File: src/rtl/sprite_table_loader.sv
// Streams one cluster's sprite attribute table from the sprite RAM into the position
// register file: one RAM read per cycle, and each word is written two cycles after its read.
module sprite_table_loader #(
  parameter int ADDR_WIDTH     = 16,
  parameter int INT_WIDTH      = 16,
  parameter int CLUSTER_SIZE   = 20,
  parameter int MEM_ADDR_WIDTH = 16
) (
  input  logic                      clk,
  input  logic                      rst,
  input  logic                      start,
  input  logic                      abort,
  input  logic [MEM_ADDR_WIDTH-1:0] base_addr,
  output logic                      busy,
  output logic                      done,
  output logic                      mem_ren,
  output logic [MEM_ADDR_WIDTH-1:0] mem_addr,
  input  logic [INT_WIDTH-1:0]      mem_rdata,
  output logic [ADDR_WIDTH-1:0]     waddr,
  output logic [INT_WIDTH-1:0]      wdata,
  output logic                      wen
);

  localparam int TOTAL = CLUSTER_SIZE * 6;
  localparam logic [ADDR_WIDTH-1:0] LAST_IDX = ADDR_WIDTH'(TOTAL - 1);

  typedef enum logic [1:0] {S_IDLE, S_FETCH, S_DRAIN, S_DONE} state_t;

  state_t                    r_state, w_state_nxt;
  logic [ADDR_WIDTH-1:0]     r_rd_idx, w_rd_idx_nxt;
  logic [MEM_ADDR_WIDTH-1:0] r_mem_addr, w_mem_addr_nxt;
  logic                      r_mem_ren, r_busy, r_done;
  logic                      r_p1_vld;
  logic [ADDR_WIDTH-1:0]     r_p1_idx;
  logic                      r_wen;
  logic [ADDR_WIDTH-1:0]     r_waddr;
  logic [INT_WIDTH-1:0]      r_wdata;
  logic                      w_kill;

  // abort only matters once a load is under way; in IDLE it merely vetoes start
  assign w_kill = abort && (r_state != S_IDLE);

  always_comb begin
    w_state_nxt    = r_state;
    w_rd_idx_nxt   = r_rd_idx;
    w_mem_addr_nxt = r_mem_addr;
    case (r_state)
      S_IDLE: begin
        if (start && !abort) begin
          w_state_nxt    = S_FETCH;
          w_rd_idx_nxt   = '0;
          w_mem_addr_nxt = base_addr;
        end
      end
      S_FETCH: begin
        if (r_rd_idx == LAST_IDX) begin
          w_state_nxt = S_DRAIN;
        end else begin
          w_rd_idx_nxt   = r_rd_idx + 1'b1;
          w_mem_addr_nxt = r_mem_addr + 1'b1;
        end
      end
      S_DRAIN: begin
        if (r_wen && (r_waddr == LAST_IDX)) w_state_nxt = S_DONE;
      end
      S_DONE:  w_state_nxt = S_IDLE;
      default: w_state_nxt = S_IDLE;
    endcase
    if (w_kill) w_state_nxt = S_IDLE;
    if (w_state_nxt != S_FETCH) begin
      w_rd_idx_nxt   = '0;
      w_mem_addr_nxt = '0;
    end
  end

  always_ff @(posedge clk or negedge rst) begin
    if (!rst) begin
      r_state    <= S_IDLE;
      r_rd_idx   <= '0;
      r_mem_addr <= '0;
      r_mem_ren  <= 1'b0;
      r_busy     <= 1'b0;
      r_done     <= 1'b0;
      r_p1_vld   <= 1'b0;
      r_p1_idx   <= '0;
      r_wen      <= 1'b0;
      r_waddr    <= '0;
      r_wdata    <= '0;
    end else begin
      r_state    <= w_state_nxt;
      r_rd_idx   <= w_rd_idx_nxt;
      r_mem_addr <= w_mem_addr_nxt;
      r_mem_ren  <= (w_state_nxt == S_FETCH);
      r_busy     <= (w_state_nxt != S_IDLE);
      r_done     <= (w_state_nxt == S_DONE);
      // stage 1 tracks the read the RAM is answering; stage 2 presents the write
      r_p1_vld   <= r_mem_ren && !w_kill;
      r_p1_idx   <= r_rd_idx;
      r_wen      <= r_p1_vld && !w_kill;
      r_waddr    <= (r_p1_vld && !w_kill) ? r_p1_idx : '0;
      r_wdata    <= (r_p1_vld && !w_kill) ? mem_rdata : '0;
    end
  end

  assign busy     = r_busy;
  assign done     = r_done;
  assign mem_ren  = r_mem_ren;
  assign mem_addr = r_mem_addr;
  assign wen      = r_wen;
  assign waddr    = r_waddr;
  assign wdata    = r_wdata;

endmodule

File: config.mk
export PLATFORM = asap7
export DESIGN_NAME = sprite_table_loader
export DESIGN_NICKNAME = d
export VERILOG_FILES = /design/src/rtl/sprite_table_loader.sv
export SDC_FILE = /design/constraint.sdc
export NUM_CORES = 1
export LEC_CHECK = 0
export BUFFER_PORTS_ARGS = -buffer_cell BUFx4_ASAP7_75t_R
export CORE_UTILIZATION = 45
export CORNER = BC
export DETAILED_ROUTE_END_ITERATION = 16
export PLACE_DENSITY_LB_ADDON = 0.25
export SLEW_MARGIN = 5
export SYNTH_ARGS = -nofsm -noshare
export SYNTH_HDL_FRONTEND = slang
export SYNTH_SLANG_ARGS = --single-unit
File: constraint.sdc
# times in ps, capacitances in fF
create_clock -name clk -period 220 [get_ports clk]
set_clock_uncertainty 10 [all_clocks]
set_input_delay 22 -clock clk [delete_from_list [all_inputs] [get_ports clk]]
set_output_delay 22 -clock clk [all_outputs]
set_load 5 [all_outputs]
File: asap7_excerpts/config.mk
# Excerpt of asap7/config.mk
# A value set with ?= is a default, which the design's own settings replace.
export DONT_USE_CELLS          = *x1p*_ASAP7* *xp*_ASAP7*
export DONT_USE_CELLS          += SDF* ICG*
export IO_PLACER_H             ?= M4
export IO_PLACER_V             ?= M5
export PLACE_DENSITY ?= 0.60
export MIN_ROUTING_LAYER       ?= M2
export MIN_CLK_ROUTING_LAYER   ?= M4
export MAX_ROUTING_LAYER       ?= M7
File: asap7_excerpts/tech.lef
# Excerpt of asap7/lef/asap7_tech_1x_201209.lef
LAYER M1
  TYPE ROUTING ;
  DIRECTION VERTICAL ;
  PITCH 0.036 ;
  WIDTH 0.018 ;
END M1
LAYER M2
  TYPE ROUTING ;
  DIRECTION HORIZONTAL ;
  WIDTH 0.018 ;
  PITCH 0.045 0.036 ;
END M2
LAYER M3
  TYPE ROUTING ;
  DIRECTION VERTICAL ;
  PITCH 0.036 ;
  WIDTH 0.018 ;
END M3
LAYER M4
  TYPE ROUTING ;
  DIRECTION HORIZONTAL ;
  PITCH 0.048 ;
  WIDTH 0.024 ;
END M4
LAYER M5
  TYPE ROUTING ;
  DIRECTION VERTICAL ;
  PITCH 0.048 ;
  WIDTH 0.024 ;
END M5
LAYER M6
  TYPE ROUTING ;
  DIRECTION HORIZONTAL ;
  PITCH 0.064 ;
  WIDTH 0.032 ;
END M6
LAYER M7
  TYPE ROUTING ;
  DIRECTION VERTICAL ;
  PITCH 0.064 ;
  WIDTH 0.032 ;
  TYPE ROUTING ;
  DIRECTION VERTICAL ;
END M7
# Excerpt of asap7/lef/asap7sc7p5t_28_R_1x_220121a.lef
SITE asap7sc7p5t
  CLASS CORE ;
  SIZE 0.054 BY 0.270 ;
END asap7sc7p5t
File: asap7_excerpts/setRC.tcl
# Excerpt of asap7/setRC.tcl
# Resistance in kohm and capacitance in fF, per um of wire. Final timing uses extracted values instead.
set_layer_rc -layer M2 -resistance 4.62311E-02 -capacitance 1.84542E-01
set_layer_rc -layer M3 -resistance 3.63251E-02 -capacitance 1.53955E-01
set_layer_rc -layer M4 -resistance 2.03083E-02 -capacitance 1.89434E-01
set_layer_rc -layer M5 -resistance 1.93005E-02 -capacitance 1.71593E-01
set_layer_rc -layer M6 -resistance 1.18619E-02 -capacitance 1.76146E-01
set_layer_rc -layer M7 -resistance 1.25311E-02 -capacitance 1.47030E-01
set_wire_rc -signal -resistance 3.23151E-02 -capacitance 1.73323E-01
set_wire_rc -clock -resistance 5.13971E-02 -capacitance 1.44549E-01
File: asap7_excerpts/cells.lib
/* Excerpt of the cell library that the flow read, with its values unchanged. Cells: for some kinds
   of gate, the type with the most instances after synthesis (run 1). Some cells of the worst setup
   path after synthesis (run 1) are included. Some of that path's arcs have their delay table, with
   only the index points near the path's slews and loads. Units and nominal conditions, the same in
   each file, are given once. Everything else is left out. */
/* asap7/lib/NLDM/asap7sc7p5t_AO_RVT_FF_nldm_211120.lib.gz */
library (asap7sc7p5t_AO_RVT_FF_nldm_211120) {
  delay_model : table_lookup;
  capacitive_load_unit (1,ff);
  leakage_power_unit : "1pW";
  time_unit : "1ps";
  voltage_unit : "1V";
  nom_temperature : 0;
  nom_voltage : 0.77;
  operating_conditions (PVT_0P77V_0C) {
    process : 1;
    temperature : 0;
    voltage : 0.77;
  }
  lu_table_template (delay_template_7x7_x1) {
    variable_1 : input_net_transition;
    variable_2 : total_output_net_capacitance;
  }
  cell (AO21x1_ASAP7_75t_R) {
    area : 0.08748;
    pin (Y) {
      direction : output;
      function : "(A1 * A2) + (B)";
      max_capacitance : 46.08;
      timing () {
        related_pin : "A2";
        timing_sense : positive_unate;
        timing_type : combinational;
        cell_fall (delay_template_7x7_x1) {
          index_1 ("10, 20");
          index_2 ("0.72, 1.44");
          values ( \
            "14.8948, 17.0571", \
            "17.4909, 19.6835" \
          );
        }
      }
    }
    pin (A1) {
      direction : input;
      capacitance : 0.620008;
    }
    pin (A2) {
      direction : input;
      capacitance : 0.634173;
    }
    pin (B) {
      direction : input;
      capacitance : 0.634463;
    }
  }
  cell (AOI21x1_ASAP7_75t_R) {
    area : 0.11664;
    pin (Y) {
      direction : output;
      function : "(!A1 * !B) + (!A2 * !B)";
      max_capacitance : 23.04;
      timing () {
        related_pin : "A2";
        timing_sense : negative_unate;
        timing_type : combinational;
        cell_rise (delay_template_7x7_x1) {
          index_1 ("5, 10");
          index_2 ("0.36, 0.72");
          values ( \
            "6.61904, 7.57595", \
            "7.76555, 8.77546" \
          );
        }
      }
    }
    pin (A1) {
      direction : input;
      capacitance : 1.23979;
    }
    pin (A2) {
      direction : input;
      capacitance : 1.08977;
    }
    pin (B) {
      direction : input;
      capacitance : 1.24162;
    }
  }
}
/* asap7/lib/NLDM/asap7sc7p5t_INVBUF_RVT_FF_nldm_220122.lib.gz */
library (asap7sc7p5t_INVBUF_RVT_FF_nldm_211120) {
  lu_table_template (delay_template_7x7_x1) {
    variable_1 : input_net_transition;
    variable_2 : total_output_net_capacitance;
  }
  cell (BUFx6f_ASAP7_75t_R) {
    area : 0.1458;
    pin (Y) {
      direction : output;
      function : "A";
      max_capacitance : 184.32;
      timing () {
        related_pin : "A";
        timing_sense : positive_unate;
        timing_type : combinational;
        cell_fall (delay_template_7x7_x1) {
          index_1 ("10, 20");
          index_2 ("5.76, 11.52, 23.04");
          values ( \
            "14.9841, 17.745, 22.5971", \
            "18.0847, 20.795, 25.6444" \
          );
        }
      }
    }
    pin (A) {
      direction : input;
      capacitance : 1.33316;
    }
  }
  cell (INVx1_ASAP7_75t_R) {
    area : 0.04374;
    leakage_power () {
      value : 32.6162;
    }
    pin (Y) {
      direction : output;
      function : "!A";
      max_capacitance : 46.08;
    }
    pin (A) {
      direction : input;
      capacitance : 0.683716;
    }
  }
}
/* asap7/lib/NLDM/asap7sc7p5t_SIMPLE_RVT_FF_nldm_211120.lib.gz */
library (asap7sc7p5t_SIMPLE_RVT_FF_nldm_250407) {
  lu_table_template (delay_template_7x7) {
    variable_1 : input_net_transition;
    variable_2 : total_output_net_capacitance;
  }
  cell (AND2x2_ASAP7_75t_R) {
    area : 0.08748;
    cell_leakage_power : 91.3895;
    leakage_power () {
      value : 91.3895;
    }
    pin (Y) {
      direction : output;
      function : "(A * B)";
      max_capacitance : 92.16;
    }
    pin (A) {
      direction : input;
      capacitance : 0.565527;
    }
    pin (B) {
      direction : input;
      capacitance : 0.577011;
    }
  }
  cell (NOR2x1_ASAP7_75t_R) {
    area : 0.08748;
    cell_leakage_power : 45.8729;
    leakage_power () {
      value : 45.8729;
    }
    pin (Y) {
      direction : output;
      function : "(!A * !B)";
      max_capacitance : 46.08;
    }
    pin (A) {
      direction : input;
      capacitance : 1.08944;
    }
    pin (B) {
      direction : input;
      capacitance : 1.10419;
    }
  }
  cell (OR3x1_ASAP7_75t_R) {
    area : 0.08748;
    pin (Y) {
      direction : output;
      function : "(A) + (B) + (C)";
      max_capacitance : 46.08;
      timing () {
        related_pin : "C";
        timing_sense : positive_unate;
        timing_type : combinational;
        cell_fall (delay_template_7x7) {
          index_1 ("20, 40");
          index_2 ("0.72, 1.44");
          values ( \
            "22.3352, 24.8895", \
            "24.8863, 27.5249" \
          );
        }
      }
    }
    pin (A) {
      direction : input;
      capacitance : 0.653695;
    }
    pin (B) {
      direction : input;
      capacitance : 0.613187;
    }
    pin (C) {
      direction : input;
      capacitance : 0.646268;
    }
  }
  cell (OR5x1_ASAP7_75t_R) {
    area : 0.11664;
    pin (Y) {
      direction : output;
      function : "(A) + (B) + (C) + (D) + (E)";
      max_capacitance : 46.08;
      timing () {
        related_pin : "D";
        timing_sense : positive_unate;
        timing_type : combinational;
        cell_fall (delay_template_7x7) {
          index_1 ("5, 10, 20");
          index_2 ("2.88, 5.76");
          values ( \
            "39.3472, 47.8413", \
            "40.2692, 48.7728", \
            "41.9195, 50.4247" \
          );
        }
      }
      timing () {
        related_pin : "E";
        timing_sense : positive_unate;
        timing_type : combinational;
        cell_fall (delay_template_7x7) {
          index_1 ("10, 20, 40");
          index_2 ("0.72, 1.44");
          values ( \
            "32.3439, 35.5111", \
            "33.7983, 36.968", \
            "36.176, 39.3605" \
          );
        }
      }
    }
    pin (A) {
      direction : input;
      capacitance : 0.56734;
    }
    pin (B) {
      direction : input;
      capacitance : 0.522478;
    }
    pin (C) {
      direction : input;
      capacitance : 0.520474;
    }
    pin (D) {
      direction : input;
      capacitance : 0.52088;
    }
    pin (E) {
      direction : input;
      capacitance : 0.561649;
    }
  }
}
/* asap7/lib/NLDM/asap7sc7p5t_SEQ_RVT_FF_nldm_220123.lib */
library (asap7sc7p5t_SEQ_RVT_FF_nldm_220123) {
  lu_table_template (delay_template_7x7) {
    variable_1 : input_net_transition;
    variable_2 : total_output_net_capacitance;
  }
  cell (DFFASRHQNx1_ASAP7_75t_R) {
    area : 0.37908;
    leakage_power () {
      value : 190.671;
    }
    pin (QN) {
      direction : output;
      function : "IQN";
      max_capacitance : 46.08;
      timing () {
        related_pin : "CLK";
        timing_sense : non_unate;
        timing_type : rising_edge;
        cell_fall (delay_template_7x7) {
          index_1 ("5, 10");
          index_2 ("2.88, 5.76");
          values ( \
            "46.7566, 56.3899", \
            "48.2945, 57.9249" \
          );
        }
      }
    }
    pin (CLK) {
      direction : input;
      capacitance : 0.503152;
    }
    pin (D) {
      direction : input;
      capacitance : 0.623429;
    }
    pin (RESETN) {
      direction : input;
      capacitance : 0.802909;
    }
    pin (SETN) {
      direction : input;
      capacitance : 1.16446;
    }
    ff (IQN,IQNN) {
      clear : "!SETN";
      clocked_on : "CLK";
      next_state : "!D";
      preset : "!RESETN";
    }
  }
}
# Use of the excerpt's cells after synthesis (run 1)
[synth_cells_by_type] lib_cell="DFFASRHQNx1" count=87 total_area_um2=32.980
[synth_cells_by_type] lib_cell="INVx1" count=73 total_area_um2=3.193
[synth_cells_by_type] lib_cell="AND2x2" count=36 total_area_um2=3.149
[synth_cells_by_type] lib_cell="NOR2x1" count=20 total_area_um2=1.750
[synth_cells_by_type] lib_cell="AO21x1" count=11 total_area_um2=0.962
[synth_cells_by_type] lib_cell="OR3x1" count=11 total_area_um2=0.962
[synth_cells_by_type] lib_cell="OR5x1" count=3 total_area_um2=0.350
[synth_cells_by_type] lib_cell="AOI21x1" count=2 total_area_um2=0.233
[synth_cells_by_type] lib_cell="BUFx6f" count=1 total_area_um2=0.146
[synth_cells_by_type] lib_cell="other types (22)" count=104 total_area_um2=10.483
[synth_cells_by_type] lib_cell="total" count=348 total_area_um2=54.208

# Cell delays on the worst setup path before layout (run 1)
# No wires, ideal clock.
[synth_launch] path_type="register to register" launch_clock_arrival_ps=0.0
[synth_arcs] lib_cell="DFFASRHQNx1" pins="CLK->QN" edge_in_out="rise->fall" input_transition_ps=0.0 fanout=5 load_fF=3.59 cell_delay_ps=47.6
[synth_arcs] lib_cell="OR5x1" pins="E->Y" edge_in_out="fall->fall" input_transition_ps=30.2 fanout=1 load_fF=1.33 cell_delay_ps=37.7
[synth_arcs] lib_cell="BUFx6f" pins="A->Y" edge_in_out="fall->fall" input_transition_ps=14.9 fanout=9 load_fF=6.58 cell_delay_ps=16.9
[synth_arcs] lib_cell="OR5x1" pins="D->Y" edge_in_out="fall->fall" input_transition_ps=9.2 fanout=5 load_fF=4.06 cell_delay_ps=43.6
[synth_arcs] lib_cell="OR3x1" pins="C->Y" edge_in_out="fall->fall" input_transition_ps=28.5 fanout=2 load_fF=1.24 cell_delay_ps=25.3
[synth_arcs] lib_cell="AO21x1" pins="A2->Y" edge_in_out="fall->fall" input_transition_ps=11.7 fanout=1 load_fF=1.09 cell_delay_ps=16.5
[synth_arcs] lib_cell="AOI21x1" pins="A2->Y" edge_in_out="fall->rise" input_transition_ps=9.2 fanout=1 load_fF=0.62 cell_delay_ps=8.3
[synth_capture] arrival_ps=195.8 required_time_ps=194.7 setup_slack_ps=-1.1

==> reports/metrics.yaml, run 1 <==
worst_setup_path:
  worst_ep_required_time_ps: 254
  crit_type: "flop to flop"
  worstPathArrival_ps: 247
  reg2reg_depth: 7
  start_kind: "flop"
  critPathMaxFanout: 17
  r2r_start: "r_rd_idx[2]$_DFF_PN0_"
  cp-startpoint: "r_rd_idx[2]$_DFF_PN0_"
  r2r_slack_ps: 8
  reg2reg_to: "mem_addr[1]$_DFF_PN0_"
  endpoint: "mem_addr[1]$_DFF_PN0_"
  endpoint_kind: "flop"
cts:
  cts.htree.levels: 3
  tritoncts: "built"
  path_clk_slew_ps: 22
  cts_buffers: 9
  insertion_delay_ps: 49
  cts_buffer_depth: 2
  post_cts_resized: 0
  clockRootBuffer: "BUFx4"
  clock-sinks: 87
timing:
  setup_viol: 0
  finalSetupTns_ps: 0
  min_period_over_period_pct: 96.5
  holdWs_ps: -8.18
  tightest_slew_ps: 253
  slew_headroom_pct: 21.0
  min_period_ps: 212
  finalHoldViolCount: 5
  rsz0062_at_grt: "false"
  slew_viol_final: 0
  max_freq_mhz: 4710
floorplan:
  core-area_um2: 118
  start_util_pct: 46.0
  io_pins: 88
  core.rowCount: 40
  die_h_um: 13.0
  die_area_um2: 168
  die_w_um: 13.0
worst_hold_path:
  hold_class: "input port to async pin"
grt:
  grt_pass1_wl_um: 1700
  track_usage_pct: 7.87
  grt_overflow: 0
  first_global_vias: 3888
  grt_max_degree: 88
power_and_ir_drop:
  ir_worst_vdd_mv: 7.26
  p_per_area_nw_per_um2: 13000
  leakagePower_uw: 0.0368
status:
  violations: "hold timing"
  outcome: "finished with violations"
routing:
  routed_via_density: 5.61
  vias: 3855
  drtPass1Iterations: 2
  postRouteAntennaNets: 0
  wl_per_cell_um: 1.52
  initialDrtViolationCount: 74
  wirelength_um: 1040
  drc: 0
placement:
  portBuffers: 87
  dp.cells: 614
  dpl.hpwl_um: 751
  place.gp.congestion: 0.574
layout:
  syn2layout_area_growth_pct: 41.7
  fill_cells: 610
  layout_commonest_cell: "BUFx4"
  final_cell_mix: "BUFx4 (96), DFFASRHQNx1 (87), TIEHIx1 (87)"
  drive_above_1_share_pct: 40.4
  finalNetCount: 638
  antennaDiodeCount: 0
  stdcell_count: 687
synthesis:
  synthTopCellsByArea: "DFFASRHQNx1 (61%), INVx1 (5.9%), AND2x2 (5.8%)"
  synth_seq_cells: 87
  yosysSeqAreaShare_pct: 60.8
  yosys.area.top_type: "DFFASRHQNx1"
  async_flop_share_pct: 100
  synthAdderAreaFrac_pct: 0
  synth_comb_area_leader: "simple AND/OR/NAND/NOR gates"
  syn_inst: 348
  yosys.area_share.simple_pct: 23.5
  avgSynthCellArea_um2: 0.156
  synth-xor-area-share_pct: 1.80
  synth_cell_types: 31
  syn_area_um2: 54.2
  yosys_most_used_dff: "DFFASRHQNx1"
  synth-warning-count: 1
  synth.top_cell.area_share_pct: 60.8
  synth_compound_area_share_pct: 6.32
job:
  drv_cap: 0
==> final cells by class <==
class / instances / area (um2) / share of cell area, %
Clock inverter: 7 / 1.39 / 1.80
Clock buffer: 9 / 0.919 / 1.20
Tap cell: 80 / 2.33 / 3.04
Sequential cell: 87 / 33.0 / 42.9
Tie cell: 87 / 3.81 / 4.96
Inverter: 74 / 3.25 / 4.23
Timing Repair Buffer: 166 / 15.0 / 19.5
Multi-Input combinational cell: 177 / 17.1 / 22.3
==> registers in the layout, summed over array words and instances, names as in the netlist <==
signal / flops
mem_addr: 16
r_p1_idx: 16
r_rd_idx: 16
waddr: 16
wdata: 16
r_state: 2
busy: 1
done: 1
mem_ren: 1
r_p1_vld: 1
wen: 1
==> power breakdown <==
group / internal [uW] / total (uW) / switching (uW)
clock: 127 / 367 / 240
combinational: 115 / 242 / 127
sequential: 378 / 393 / 14.7
==> cells by family (layout without fill, tap and decap cells) <==
kind of cell / Yosys count / after routing
XOR/XNOR: 6 / 6
flip-flops: 87 / 87
AO/OA/AOI/OAI: 32 / 32
other: 1 / 87
buffers and inverters: 83 / 256
AND/OR/NAND/NOR: 139 / 139
==> critical path, stage by stage (launching register included) <==
cell and delay, ps:
DFFASRHQNx1 45, BUFx3 18, NOR3x1 8, AND5x1 34, AOI21x1 12, NOR2x1 19, INVx2 25, OA211x2 36
==> through the flow <==
| step | hold WS [ps] | total power [uW] | util (%) | instance area (um2) | setup slack [ps] |
|---|---|---|---|---|---|
| finish | -8.18 | 1000 | 65.2 | 76.8 | 7.66 |
| global route | 0.100 | 1040 | 65.2 | 76.8 | 3.61 |
| CTS | 1.05 | 1000 | 64.9 | 76.5 | 4.34 |
| detailed placement | 26.1 | 624 | 59.7 | 70.3 | 8.90 |
| global placement | 25.8 | 622 | 59.7 | 70.3 | 10.5 |
| floorplan | -4.90 | 540 | - | 58.0 | -0.252 |
==> worst min-delay path by stage <==
stage / startpoint / to / slack (ps) / depth (start not counted)
2_1_floorplan: rst / busy$_DFF_PN0_ / -5 / 0
3_3_place_gp: r_p1_idx[0]$_DFF_PN0_ / waddr[0]$_DFF_PN0_ / 26 / 1
3_5_place_dp: r_p1_idx[10]$_DFF_PN0_ / waddr[10]$_DFF_PN0_ / 26 / 1
4_1_cts: mem_rdata[8] / wdata[8]$_DFF_PN0_ / 1 / 4
5_1_grt: mem_rdata[6] / wdata[6]$_DFF_PN0_ / 0.1 / 4
6_report: rst / mem_addr[7]$_DFF_PN0_ / -8 / 3
==> synth_stat cells (2+ instances only) <==
cell type    count
OR4x2            2
OR3x1           11
OA211x2          2
DFFASRHQNx1     87
OAI21x1          7
OR2x2            5
AND2x2          36
BUFx3            2
AND4x1           7
OR5x1            3
OA21x2           8
AND3x1          25
XNOR2x2          4
AOI21x1          2
AO21x1          11
INVx1           73
NAND2x1         19
AND5x1           2
OR3x4            3
NOR2x1          20
OR4x1            5
BUFx2            5
==> repair_timing <==
| action | CTS | global route |
|---|---|---|
| setup endpoints to repair | 0 | 1 |
| hold buffers | 53 | 3 |
| setup buffers | 0 | 1 |
| hold endpoints to repair | 78 | 7 |
==> routing by layer <==
metal / global-route usage [%] / wire length [um] / vias to the layer above
M7: 0 / 0 / -
M5: 3.29 / 56 / 2
M6: 0 / 0 / 0
M3: 17.3 / 557 / 196
M4: 2.13 / 81 / 75
M2: 15.9 / 345 / 2080
M1: - / - / 1502
No activity file was read; power rests on OpenSTA's default activity.
==> inputs of run 2 (changes only) <==
Settings changed: RECOVER_POWER set to 25.
==> reports/metrics.yaml, run 2 (synthesis gave the netlist of run 1 again) <==
timing:
  rsz0062_at_grt: "false"
  tightest_slew_ps: 348
  slew_headroom_pct: -8.68
  finalHoldViolCount: 0
  min_period_ps: 212
  holdWs_ps: 2.08
  max_freq_mhz: 4710
  finalSetupTns_ps: 0
  setup_ws_ps: 7.66
  min_period_over_period_pct: 96.5
  setup_viol: 0
  slew_viol_final: 56
routing:
  initialDrtViolationCount: 74
  drc: 0
  routed_via_density: 5.61
  wl_per_cell_um: 1.52
  wirelength_um: 1040
  drtPass1Iterations: 2
  postRouteAntennaNets: 0
  vias: 3855
floorplan:
  core.rowCount: 40
  core-area_um2: 118
  die_area_um2: 168
  die_h_um: 13.0
  start_util_pct: 46.0
  io_pins: 88
  die_w_um: 13.0
cts:
  clockRootBuffer: "BUFx4"
  cts_buffer_depth: 2
  cts.htree.levels: 3
  insertion_delay_ps: 49
  tritoncts: "built"
  path_clk_slew_ps: 23
  cts_buffers: 9
  clock-sinks: 87
status:
  outcome: "finished with violations"
  violations: "slew limit"
grt:
  grt_pass1_wl_um: 1700
  grt_overflow: 0
  first_global_vias: 3888
  grt_max_degree: 88
  track_usage_pct: 7.87
layout:
  layout_commonest_cell: "BUFx4"
  final_cell_mix: "BUFx4 (95), DFFASRHQNx1 (87), TIEHIx1 (87)"
  antennaDiodeCount: 0
  drive_above_1_share_pct: 40.4
  finalNetCount: 638
  syn2layout_area_growth_pct: 41.6
  layout.core_utilization_pct: 65.2
worst_setup_path:
  endpoint_kind: "flop"
  start_kind: "flop"
  path_cells: "BUFx3 > NOR3x1 > AND5x1 > AOI21x1 > NOR2x1 > INVx2 > OA211x2"
  crit_family: "simple AND/OR/NAND/NOR gates"
  worstPathArrival_ps: 247
  max_stage_delay_ps: 45
  critPathMaxFanout: 17
  crit_slowest_cell: "DFFASRHQNx1"
  crit_type: "flop to flop"
  crit_buf_inv: 2
  worst_ep_required_time_ps: 254
placement:
  dpl.hpwl_um: 751
  pre_cts_slack_ps: 8.90
  portBuffers: 87
  place.gp.congestion: 0.574
job:
  drv_cap: 0
worst_hold_path:
  hold_class: "input port to flop"
power_and_ir_drop:
  total_power_uw: 1000
  p_per_area_nw_per_um2: 13000
  ir_worst_vdd_mv: 7.27
  leakagePower_uw: 0.0368
-- run 2: cell count changes in the layout (fill, tap and decap cells not counted) --
cell,delta
BUFx2,+1
BUFx4,-1
-- run 2: final cells by class --
| type | count | area [um2] |
|---|---|---|
| clock inverter | 7 | 1.39 |
| timing repair buffer | 166 | 14.9 |
| inverter | 74 | 3.25 |
| tie | 87 | 3.81 |
| multi-input combinational | 177 | 17.1 |
| clock buffer | 9 | 0.919 |
| sequential | 87 | 33.0 |
| fill | 610 | 41.0 |
| tap | 80 | 2.33 |
-- run 2: final timing paths --
path	start	end	slack, ps	depth (start not counted)
min in group asynchronous	rst	mem_addr[8]$_DFF_PN0_	16	3
max	r_rd_idx[2]$_DFF_PN0_	mem_addr[1]$_DFF_PN0_	8	7
max in group asynchronous	rst	waddr[10]$_DFF_PN0_	86	3
min reg2reg	r_p1_idx[10]$_DFF_PN0_	waddr[10]$_DFF_PN0_	25	1
max reg2reg	r_rd_idx[2]$_DFF_PN0_	mem_addr[1]$_DFF_PN0_	8	7
min	mem_rdata[4]	wdata[4]$_DFF_PN0_	2	4
-- run 2: stage by stage --
step / std cells / instance area, um2
2_1_floorplan: 434 / 58.0
3_3_place_gp: 614 / 70.3
3_5_place_dp: 614 / 70.3
4_1_cts: 683 / 76.5
5_1_grt: 687 / 76.8
6_report: 687 / 76.8
-- run 2: tightest hold or removal path, stage by stage --
cell and delay, ps:
BUFx2 10, BUFx4 17, BUFx2 12, AND2x2 14
-- run 2: timing repair --
item,4_1_cts,5_1_grt
resized for setup,0,0
setup buffers,0,1
hold buffers,53,3
endpoints found under the hold margin,78,7
endpoints found under the setup margin,0,1
-- run 2: where the power goes --
part           switching (uW)  leakage, uW  total [uW]  internal (uW)
Clock                     240      0.00130         367            127
Combinational             127       0.0266         241            115
Sequential               14.7      0.00887         393            378
-- run 2: per-layer routing --
layer	wire [um]	global-route usage, %	vias up
M1	-	-	1502
M2	345	15.9	2080
M3	557	17.3	196
M4	81	2.13	75
M5	56	3.29	2
M6	0	0	0
M7	0	0	-
